**src/rtl/interleaver_ctrl.sv**
```systemverilog
// interleaver_ctrl: ping-pong bank controller producing interleaved write and linear read addresses.
module interleaver_ctrl #(
  parameter int MAX_CBPS = 288,
  parameter int AW = 9
) (
  input  logic          Clock,
  input  logic          Reset,
  input  logic          Start,
  input  logic [1:0]    Rate,
  input  logic [11:0]   NumSymbols,
  input  logic          InValid,
  output logic          InReady,
  output logic          WrEn,
  output logic          WrBank,
  output logic [AW-1:0] WrAddr,
  input  logic          RdReady,
  output logic          RdEn,
  output logic          RdBank,
  output logic [AW-1:0] RdAddr,
  output logic          RdLast,
  output logic          Busy,
  output logic          Done
);
  typedef enum logic [1:0] {IDLE, RUN, DRAIN} state_t;
  state_t state, state_nx;
  logic [11:0] num_syms, wr_syms, rd_syms;
  logic [1:0] full, full_set, full_clr;
  logic [1:0] bank_rate [2];
  logic [1:0] wr_rate, s_w, cmod, rmod, dmod;
  logic [AW-1:0] k, base, rd_cnt, nrows;
  logic [4:0] row;
  logic [3:0] col;
  logic wr_last, start_go, fin, done_r, done_nx;
  // 64QAM fills a whole bank
  function automatic logic [AW-1:0] ncbps(input logic [1:0] r);
    return r == 2'd0 ? AW'(48) : r == 2'd1 ? AW'(96) : r == 2'd2 ? AW'(192) : AW'(MAX_CBPS);
  endfunction
  // rate is taken live on k=0 because the bank register only captures it on that write
  always_comb begin
    wr_rate  = k == '0 ? Rate : bank_rate[WrBank];
    s_w      = wr_rate == 2'd3 ? 2'd3 : wr_rate == 2'd2 ? 2'd2 : 2'd1;
    nrows    = ncbps(wr_rate) >> 4;
    start_go = state == IDLE && Start && NumSymbols != '0;
    InReady  = state == RUN && !full[WrBank] && wr_syms != num_syms;
    WrEn     = InValid && InReady;
    wr_last  = WrEn && k == ncbps(wr_rate) - AW'(1);
    dmod     = rmod >= cmod ? rmod - cmod : 2'(3'(rmod) + 3'(s_w) - 3'(cmod));
    WrAddr   = base + AW'(row) - AW'(rmod) + AW'(dmod);
    RdEn     = state != IDLE && full[RdBank] && RdReady;
    RdAddr   = rd_cnt;
    RdLast   = RdEn && rd_cnt == ncbps(bank_rate[RdBank]) - AW'(1);
    full_set = wr_last ? 2'b01 << WrBank : 2'b00;
    full_clr = RdLast ? 2'b01 << RdBank : 2'b00;
    fin      = state == DRAIN && RdLast && rd_syms == num_syms - 12'd1;
    done_nx  = fin || (state == IDLE && Start && NumSymbols == '0);
    Busy     = state != IDLE;
    Done     = done_r;
    state_nx = start_go ? RUN :
               state == RUN && wr_last && wr_syms == num_syms - 12'd1 ? DRAIN :
               fin ? IDLE : state;
  end
  always_ff @(posedge Clock or posedge Reset)
    if (Reset) begin
      state  <= IDLE;
      done_r <= 1'b0;
    end else begin
      state  <= state_nx;
      done_r <= done_nx;
    end
  always_ff @(posedge Clock or posedge Reset)
    if (Reset) begin
      {num_syms, wr_syms, rd_syms, full, WrBank, RdBank} <= '0;
      {k, base, rd_cnt, row, col, cmod, rmod} <= '0;
      bank_rate[0] <= '0;
      bank_rate[1] <= '0;
    end else if (start_go) begin
      {wr_syms, rd_syms, full, WrBank, RdBank} <= '0;
      {k, base, rd_cnt, row, col, cmod, rmod} <= '0;
      bank_rate[0] <= '0;
      bank_rate[1] <= '0;
      num_syms <= NumSymbols;
    end else begin
      full <= (full | full_set) & ~full_clr;
      if (WrEn) begin
        if (k == '0) bank_rate[WrBank] <= Rate;
        if (wr_last) begin
          {k, base, row, col, cmod, rmod} <= '0;
          WrBank  <= ~WrBank;
          wr_syms <= wr_syms + 12'd1;
        end else begin
          k <= k + AW'(1);
          if (col == 4'd15) begin
            {col, base, cmod} <= '0;
            row  <= row + 5'd1;
            rmod <= rmod == s_w - 2'd1 ? 2'd0 : rmod + 2'd1;
          end else begin
            col  <= col + 4'd1;
            base <= base + nrows;
            cmod <= cmod == s_w - 2'd1 ? 2'd0 : cmod + 2'd1;
          end
        end
      end
      if (RdLast) begin
        rd_cnt  <= '0;
        RdBank  <= ~RdBank;
        rd_syms <= rd_syms + 12'd1;
      end else if (RdEn) rd_cnt <= rd_cnt + AW'(1);
    end
endmodule

```
**config.mk**
```make
export PLATFORM = asap7
export DESIGN_NAME = interleaver_ctrl
export DESIGN_NICKNAME = d
export VERILOG_FILES = /design/src/rtl/interleaver_ctrl.sv
export SDC_FILE = /design/constraint.sdc
export NUM_CORES = 1
export LEC_CHECK = 0
export ABC_AREA = 1
export BUFFER_PORTS_ARGS = -buffer_cell BUFx2_ASAP7_75t_R
export CAP_MARGIN = 20
export CORE_MARGIN = 1.2
export CORE_UTILIZATION = 52
export CORNER = BC
export CTS_CLUSTER_DIAMETER = 5
export DETAILED_ROUTE_END_ITERATION = 10
export GPL_TIMING_DRIVEN = 0
export PLACE_DENSITY = 0.72
export SKIP_LAST_GASP = 1
export SLEW_MARGIN = 40
export SYNTH_ARGS = -nofsm -noshare
export SYNTH_HDL_FRONTEND = slang
export SYNTH_SLANG_ARGS = --single-unit
```
**constraint.sdc**
```tcl
# times in ps, capacitances in fF
create_clock -name Clock -period 529 [get_ports Clock]
set_input_delay 79.35 -clock Clock [delete_from_list [all_inputs] [get_ports Clock]]
set_output_delay 79.35 -clock Clock [all_outputs]
set_load 2 [all_outputs]
```
==> run summary, run 1 <==
outcome: finished with violations
failing checks: setup timing
core area: 192.6 sq um
I/O Buffers: 44
adder-cell share of the synthesized area: 1.517%
cell count after synthesis: 792
DR pass1 iterations: 4
maxcap violations: 0
CTS tree: built
vias post-DR: 7,071
vias in the first global route: 6,620
Die X: 16.46 um
actual slew at the worst max-slew pin: 75.10 ps
crit end category: primary output
Worst Path Required: 450 ps
commonest register cell after synthesis: DFFASRHQNx1
Max-Slew Margin vs Limit: 76.53%
share of cells above drive strength 1: 27.18%
top cell type's share of synthesized area: 32.07%
PwrDens: 15,300 nW/um^2
DR DRC count: 0
Final #Nets: 997
R2R depth: 19
Worst Path Max Fanout: 6
VDD IR-drop max: 0.01091 V
routed wire length: 1911 um
critical path's slowest cell: DFFASRHQNx1
global routing's busiest layer: M2
CP peak stage delay: 47 ps
fin crit period: 552.0 ps
final worst setup slack: -22.95 ps
Syn-to-layout area delta: 16.08%
library cells used by synthesis: 37
Num CTS Buffers: 9
Skew-Pair Late Insertion Delay: 51 ps
CP Cell Sequence: NAND2x1 > NOR2x2 > INVx4 > OAI21x1 > NAND2x2 > XOR2x2 > XOR2x2 > NAND2x1 > OA21x2 > FAx1 > INVx1 > FAx1 > AND2x2 > MAJx2 > AO21x1 > AO21x1 > NAND2x1 > OAI22x1 > XOR2x2 > BUFx2
kind of critical path: reg -> out
largest net degree at the start of global routing: 38
Area after DPL: 113.5 sq um
Detail Route Antenna Nets: 0
number of hold buffers added after cts: 0
GR Layer Usage M4: 1.568%
Post-Syn Area: 102.8 sq um
Overflow after GRT: 0
H-tree lvl count: 3
DRT iter0 DRCs: 142
f_max: 1812 MHz
Finished Cell Area: 119.4 sq um
M2 Track Usage GR: 22.58%
Setup-failing EPs final: 4
cell taking the most area after synthesis: DFFASRHQNx1
Reg clk slew, reported paths: 21 ps
drt wl/cell: 1.774 um
Yosys reg bits: 87
Critical Path AT: 473 ps
reg2reg end: base[7]
Core Util, Final: 61.99%
final setup skew: 4.847 ps
Mapped Avg Cell Area: 0.1299 sq um
DIE HEIGHT: 16.46 um
reg2reg start: k[5]
asr flop ratio synth: 100.0%
simple-gate share of the synthesized area: 30.58%
Die Area: 271.0 sq um
CTS max path bufs: 2
Area contributors post-synth: DFFASRHQNx1 (32%), NAND2x1 (8.8%), XOR2x2 (8.7%), NOR2x1 (5.8%), OAI21x1 (5.8%)
All-Layer GR Usage: 8.978%
io pins: 45
Root Buffer: BUFx4
R2R setup slack: 156 ps
row cnt: 51
max-slew violations: 0
main combinational cell family by area after synthesis: simple AND/OR/NAND/NOR gates
post-synthesis sequential area ratio: 32.07%
Final Wtd Congestion: 0.5470
leakage power: 68.27 nW
Tcrit/Tclk final: 104.3%
n_diodes: 0
compound-gate portion of the synthesized area: 16.16%
CTS Sinks: 87
M3 Use GR: 17.33%
post-DR vias/cell: 6.565
first-pass GRT wire length: 3157 um
Detail Placement HPWL: 1466 um
Worst Setup Start Kind: flip-flop
Synth Warn #: 1
Hold Path Class: in -> async
RSZ-0062 raised after global routing: true
final hold viol count: 0
Initial Utilization: 53.40%
xor and xnor area share after synthesis: 12.52%
## cells by family after synthesis
group | Yosys count
fa+ha+maj | 8
compound gates | 153
flops | 87
xor+xnor | 80
buf+inv | 142
other cells | 1
simple gates | 321
## synth_stat cells, types with 2 or more instances
master       instances
AND2x2              28
AND3x1              49
AND4x1               3
AO21x1              48
AOI211x1             3
AOI21x1             28
BUFx2               17
BUFx3                6
BUFx6f               2
DFFASRHQNx1         87
FAx1                 7
INVx1              112
INVx2                3
NAND2x1            104
NAND2x2              6
NAND3x1             14
NAND3x2              2
NOR2x1              68
NOR2x2               3
NOR3x1              13
OA21x2              14
OAI21x1             51
OAI22x1              7
OR3x1                4
OR4x1               23
OR5x1                3
XNOR2x1              2
XNOR2x2             21
XOR2x2              56
## critical path: cells and delay by family, from the launching register on
family | cells | cell delay, ps
simple gates | 6 | 94
flops | 1 | 47
compound gates | 5 | 77
fa+ha+maj | 3 | 92
xor+xnor | 3 | 70
buf+inv | 3 | 39
## how the worst max path moves through the flow
stage	slack, ps	cells past startpoint	start	to
3_5_place_dp	-24	20	k[0]	WrAddr[8]
6_report	-23	20	k[6]	WrAddr[8]
2_1_floorplan	15	19	k[0]	WrAddr[8]
4_1_cts	-32	20	k[7]	WrAddr[8]
3_3_place_gp	-21	20	k[0]	WrAddr[8]
5_1_grt	-46	20	k[6]	WrAddr[8]
## per-stage QoR
step                      instances  hold slack, ps  setup WS [ps]  power (W)  setup TNS, ps
after floorplan                 878           38.03          14.65   0.001307              0
after global placement         1024           39.08         -21.46   0.001494         -32.25
after detailed placement       1026           40.13         -24.38   0.001501         -40.88
after CTS                      1068           39.05         -32.13   0.001753         -69.47
after global routing           1077           36.86         -45.75   0.001904         -194.7
final                          1077           39.08         -22.95   0.001826         -77.52
## sequential cells by signal, summed over array words and instances (netlist names)
signal     cells
col            4
WrBank         1
RdBank         1
k              9
num_syms      12
base           9
row            5
rmod           2
bank_rate      4
state          2
Done           1
rd_syms       12
RdAddr         9
full           2
wr_syms       12
cmod           2
## power by group
group | switching (W) | total [W] | internal (W)
registers | 0.0000676 | 0.000350 | 0.000283
logic | 0.000585 | 0.00131 | 0.000724
clock network | 0.0000939 | 0.000167 | 0.0000727
total | 0.000747 | 0.00183 | 0.00108
## cells in the final DEF, fill, tap and decap left out, types with 2 or more instances in the layout
master,count
NAND3x2,4
XOR2x2,56
BUFx6f,7
TIEHIx1,87
NOR2x2,3
NAND2x1,102
NAND2x2,8
BUFx16f,2
BUFx2,56
XNOR2x2,21
OAI21x1,51
AND4x1,3
NAND3x1,12
DFFASRHQNx1,87
INVx2,3
OR4x1,23
INVx3,2
INVx5,2
OA21x2,14
FAx1,7
BUFx3,42
INVx1,111
OAI22x1,7
NOR2x1,68
OR5x1,3
AND2x2,28
XNOR2x1,2
OR3x1,4
NOR3x1,13
AO21x1,48
AND3x1,49
AOI21x1,28
AOI211x1,3
BUFx4,9
BUFx12,2
## layer usage
layer	vias up	wire length [um]
M6	0	0
M3	294	922
M5	0	48
M4	44	140
M1	2797	-
M7	-	0
M2	3936	798
## repair_timing
| action | 4_1_cts | 5_1_grt |
|---|---|---|
| pin swaps | 12 | 7 |
| endpoints found under the setup margin | 7 | 5 |
| resized for setup | 10 | 3 |
| setup buffers | 27 | 9 |
## final cells by class
type | instances | area [sq um]
fillers | 1074 | 73.21
multi-input cells | 562 | 62.88
flip-flops and latches | 87 | 32.98
repair buffers | 82 | 7.290
inverters | 116 | 5.190
tie cells | 87 | 3.805
well taps | 102 | 2.974
plain buffers | 26 | 2.245
clock buffers | 11 | 1.385
clock inverters | 4 | 0.6269
No activity file was read; power rests on OpenSTA's default activity.
==> run 2, diff against run 1 <==
CORE_UTILIZATION = 62   (was 52)
PLACE_DENSITY = 0.83   (was 0.72)
==> run 2 against run 1 <==
Against the previous run: the flow still finishes with violations (setup timing); fmax shrank 0.40%; global-route usage grew 1.3 points; sequential share of layout area grew 0.19 points; via count grew 0.91%; setup slack lost 2.2 ps; cell count shrank 0.93%; clock power is essentially flat; hold slack gained 1.5 ps; register-to-register slack is essentially flat; sequential power is essentially flat; die area shrank 14%; critical path type unchanged; critical endpoint unchanged.
==> run summary, run 2 (synthesized netlist as in run 1, its figures left out) <==
wire length on M2: 729 um
top flop regs: num_syms (12), rd_syms (12), wr_syms (12)
Tcrit/Tclk final: 104.8%
H-tree lvl count: 3
Detail Placement HPWL: 1459 um
DR pass1 iterations: 4
final hold viol count: 0
fin crit period: 554.2 ps
Num CTS Buffers: 9
vias in the first global route: 6,747
io pins: 45
DIE HEIGHT: 15.28 um
row cnt: 47
leakage power: 67.73 nW
Setup-failing EPs final: 3
Skew-Pair Late Insertion Delay: 50 ps
max layer used: M5
Hold Path Class: reg -> reg
final setup skew: 4.401 ps
outcome: finished with violations
kind of critical path: reg -> out
actual slew at the worst max-slew pin: 78.41 ps
Die X: 15.28 um
largest net degree at the start of global routing: 34
Max-Slew Margin vs Limit: 75.50%
M3 WL: 946 um
CTS max path bufs: 2
most frequent cells in the layout: INVx1 (111), NAND2x1 (102), DFFASRHQNx1 (87), TIEHIx1 (87), NOR2x1 (68)
Overflow after GRT: 0
maxcap violations: 0
PwrDens: 15,080 nW/um^2
Reg clk slew, reported paths: 20 ps
Root Buffer: BUFx4
Core Util, Final: 73.00%
M4 Wirelength: 166 um
core area: 162.4 sq um
failing checks: setup timing
crit end category: primary output
post-DR vias/cell: 6.687
DRT iter0 DRCs: 132
most common cell after layout, fill and taps aside: INVx1
I/O Buffers: 44
routed wire length: 1886 um
n_diodes: 0
Finished Cell Area: 118.6 sq um
Critical Path AT: 475 ps
drt wl/cell: 1.768 um
Die Area: 233.4 sq um
Worst Setup Start Kind: flip-flop
Final #Nets: 994
Worst Path Required: 450 ps
f_max: 1804 MHz
share of cells above drive strength 1: 27.03%
CTS Sinks: 87
first-pass GRT wire length: 3115 um
number of hold buffers added after cts: 0
RSZ-0062 raised after global routing: true
CTS tree: built
Area after DPL: 113.2 sq um
Syn-to-layout area delta: 15.28%
vias post-DR: 7,135
Final Wtd Congestion: 0.5456
final worst setup slack: -25.19 ps
Worst Path Max Fanout: 5
VDD IR-drop max: 0.007448 V
DR DRC count: 0
max-slew violations: 0
Detail Route Antenna Nets: 0
All-Layer GR Usage: 10.27%
Initial Utilization: 63.33%
-- run 2: worst max-delay path, stage by stage, from the launching register on --
cell,delay (ps)
DFFASRHQNx1,45
BUFx6f,18
NAND2x2,9
NOR2x1,13
NAND2x2,16
OAI21x1,12
NAND2x2,13
XOR2x2,25
XOR2x2,19
NAND2x1,7
OA21x2,19
FAx1,27
INVx1,12
FAx1,46
AND2x2,27
MAJx2,20
AO21x1,17
AO21x1,20
NAND2x1,10
OAI22x1,10
XOR2x2,24
BUFx3,13
-- run 2: per-stage QoR --
stage | total power (W) | setup TNS [ps] | setup slack (ps) | cells | hold slack, ps
final | 0.001788 | -58.93 | -25.19 | 1067 | 40.57
after global routing | 0.001859 | -143.5 | -43.21 | 1067 | 37.98
after CTS | 0.001771 | -67.44 | -29.20 | 1062 | 40.34
after detailed placement | 0.001505 | -50.10 | -27.17 | 1018 | 40.68
after global placement | 0.001490 | -29.53 | -19.83 | 1016 | 38.96
after floorplan | 0.001307 | 0 | 14.65 | 878 | 38.03
-- run 2: cell type report --
cell class / count / area [sq um]
multi-input combinational: 562 / 62.88
inverter: 116 / 5.176
clock inverter: 4 / 0.3937
clock buffer: 12 / 1.458
fill: 841 / 43.84
timing repair buffer: 79 / 6.911
tap: 94 / 2.741
tie: 87 / 3.805
buffer: 26 / 2.216
sequential: 87 / 32.98
-- run 2: worst paths after layout --
kind | from | endpoint | slack [ps] | cells past startpoint
worst max-delay path | k[4] | WrAddr[8] | -25 | 21
worst min-delay path | full[0] | full[0] | 41 | 1
worst max register to register | k[6] | base[7] | 156 | 18
worst min register to register | full[0] | full[0] | 41 | 1
max in group asynchronous | Reset | RdAddr[0] | 431 | 3
min in group asynchronous | Reset | base[6] | 42 | 2
-- run 2: timing repair --
action | 4_1_cts | 5_1_grt
setup buffers | 28 | 6
pin swaps | 18 | 15
gates resized for setup | 7 | 5
setup endpoints to repair | 7 | 6
-- run 2: layer usage --
metal | GRT usage (%) | up-vias
M1 | - | 2787
M2 | 24.75 | 3936
M3 | 20.57 | 368
M4 | 2.310 | 44
M5 | 2.427 | 0
M6 | 0 | 0
M7 | 0 | -
-- run 2: power breakdown --
| group | internal [W] | switching, W |
|---|---|---|
| Clock | 0.0000744 | 0.0000922 |
| Sequential | 0.000283 | 0.0000676 |
| Combinational | 0.000691 | 0.000580 |
==> run 3, diff against run 2 <==
CORE_UTILIZATION = 67   (was 62)
PLACE_DENSITY = 0.88   (was 0.83)
clock period = 700 ps   (was 529 ps; I/O delays follow)
==> run 3 against run 2 <==
Against the previous run: the flow now finishes without violations; cell count decreased by 3.5%; routed wire length increased by 3.1%; die area decreased by 6.3%; clock skew increased by 0.84 ps; non-clock buffer count decreased by 33; hold slack got worse by 1.3 ps; clock power decreased by 32%; setup slack improved by 87 ps; largest cell class unchanged.
==> run summary, run 3 (synthesized netlist as in run 1, its figures left out) <==
kind of critical path: reg -> out
Tcrit/Tclk final: 91.23%
n_diodes: 0
Final Wtd Congestion: 0.5588
Detail Placement HPWL: 1567 um
I/O Buffers: 44
Num CTS Buffers: 9
maxcap violations: 0
Post-CTS Resized: 0
f_max: 1566 MHz
vias post-DR: 7,190
io pins: 45
DR pass1 iterations: 4
All-Layer GR Usage: 11.33%
post-DR vias/cell: 6.981
Reg clk slew, reported paths: 21 ps
actual slew at the worst max-slew pin: 67.52 ps
routed wire length: 1945 um
Skew-Pair Late Insertion Delay: 52 ps
DRT iter0 DRCs: 154
Worst Path Required: 595 ps
number of hold buffers added after cts: 0
Power Total: 0.001249 W
Max-Slew Margin vs Limit: 78.90%
Syn-to-layout area delta: 11.54%
crit end category: primary output
core area: 149.6 sq um
Worst Path Max Fanout: 6
Worst Setup Start Kind: flip-flop
top flop regs: num_syms (12), rd_syms (12), wr_syms (12)
H-tree lvl count: 3
Setup-failing EPs final: 0
CTS Sinks: 87
VDD IR-drop max: 0.004416 V
DIE HEIGHT: 14.79 um
Initial Utilization: 68.75%
Die Area: 218.7 sq um
leakage power: 64.00 nW
most frequent cells in the layout: INVx1 (111), NAND2x1 (104), DFFASRHQNx1 (87), TIEHIx1 (87), NOR2x1 (68)
largest net degree at the start of global routing: 38
final hold viol count: 0
row cnt: 45
Die X: 14.79 um
first-pass GRT wire length: 3179 um
outcome: finished, final reports clean
CTS max path bufs: 2
Root Buffer: BUFx4
Final #Nets: 961
DR DRC count: 0
vias in the first global route: 6,775
Fin Setup TNS: 0 ps
CTS tree: built
Detail Route Antenna Nets: 0
RSZ-0062 raised after global routing: false
most common cell after layout, fill and taps aside: INVx1
max-slew violations: 0
fin crit period: 638.6 ps
Hold Path Class: reg -> reg
final setup skew: 5.243 ps
post-CTS setup buffer count: 0
Overflow after GRT: 0
share of cells above drive strength 1: 24.04%
drt wl/cell: 1.888 um
Critical Path AT: 534 ps
PwrDens: 10,890 nW/um^2
run 3: critical path: stages, from the launching register on:
cell and delay [ps]:
DFFASRHQNx1 58, NAND2x1 22, NOR2x2 21, INVx3 17, OAI21x1 9, NAND2x1 27, XOR2x2 32, XOR2x2 20
NAND2x1 7, OA21x2 19, FAx1 31, INVx1 13, FAx1 54, AND2x2 28, MAJx2 21, AO21x1 19
AO21x1 21, NAND2x1 11, OAI22x1 10, XOR2x2 24, BUFx2 14
run 3: report_power, final:
group | switching (W) | internal, W | leakage (nW) | total (W)
combinational | 0.000419 | 0.000447 | 52.8 | 0.000865
sequential | 0.0000561 | 0.000214 | 9.97 | 0.000270
clock | 0.0000693 | 0.0000447 | 1.20 | 0.000114
run 3: final timing paths:
kind | slack (ps) | cells after the start | startpoint | end
worst max-delay path | 61 | 20 | k[0] | WrAddr[8]
worst min-delay path | 39 | 1 | full[0] | full[0]
worst max register to register | 323 | 16 | k[8] | base[7]
worst min register to register | 39 | 1 | full[0] | full[0]
max in group asynchronous | 559 | 4 | Reset | RdAddr[6]
min in group asynchronous | 63 | 2 | Reset | cmod[0]
run 3: area by class of cell:
type	instances	area [sq um]
fillers	699	34.88
plain buffers	26	2.172
flip-flops and latches	87	32.98
well taps	90	2.624
tie cells	87	3.805
multi-input cells	562	62.50
repair buffers	46	3.849
clock buffers	12	1.239
inverters	116	5.176
clock inverters	4	0.3645
run 3: per-stage QoR:
step | cell area, sq um | util [%] | hold WS [ps] | std cells | setup slack, ps
detailed placement | 113.1 | 75.61 | 39.42 | 1014 | 93.54
CTS | 114.7 | 76.69 | 39.51 | 1030 | 61.07
floorplan | 106.6 | - | 38.03 | 878 | 150.5
global route | 114.7 | 76.69 | 41.65 | 1030 | 43.15
finish | 114.7 | 76.69 | 39.28 | 1030 | 61.40
global placement | 112.4 | 75.17 | 39.07 | 1012 | 99.78
run 3: layer usage:
layer / share of wire [%] / global-route usage, % / vias up / wire (um)
M1: - / - / 2726 / -
M2: 35 / 26.33 / 3970 / 685
M3: 53 / 23.53 / 450 / 1023
M4: 10 / 2.701 / 44 / 196
M5: 2.1 / 2.456 / 0 / 40
M6: 0 / 0 / 0 / 0
M7: 0 / 0 / - / 0
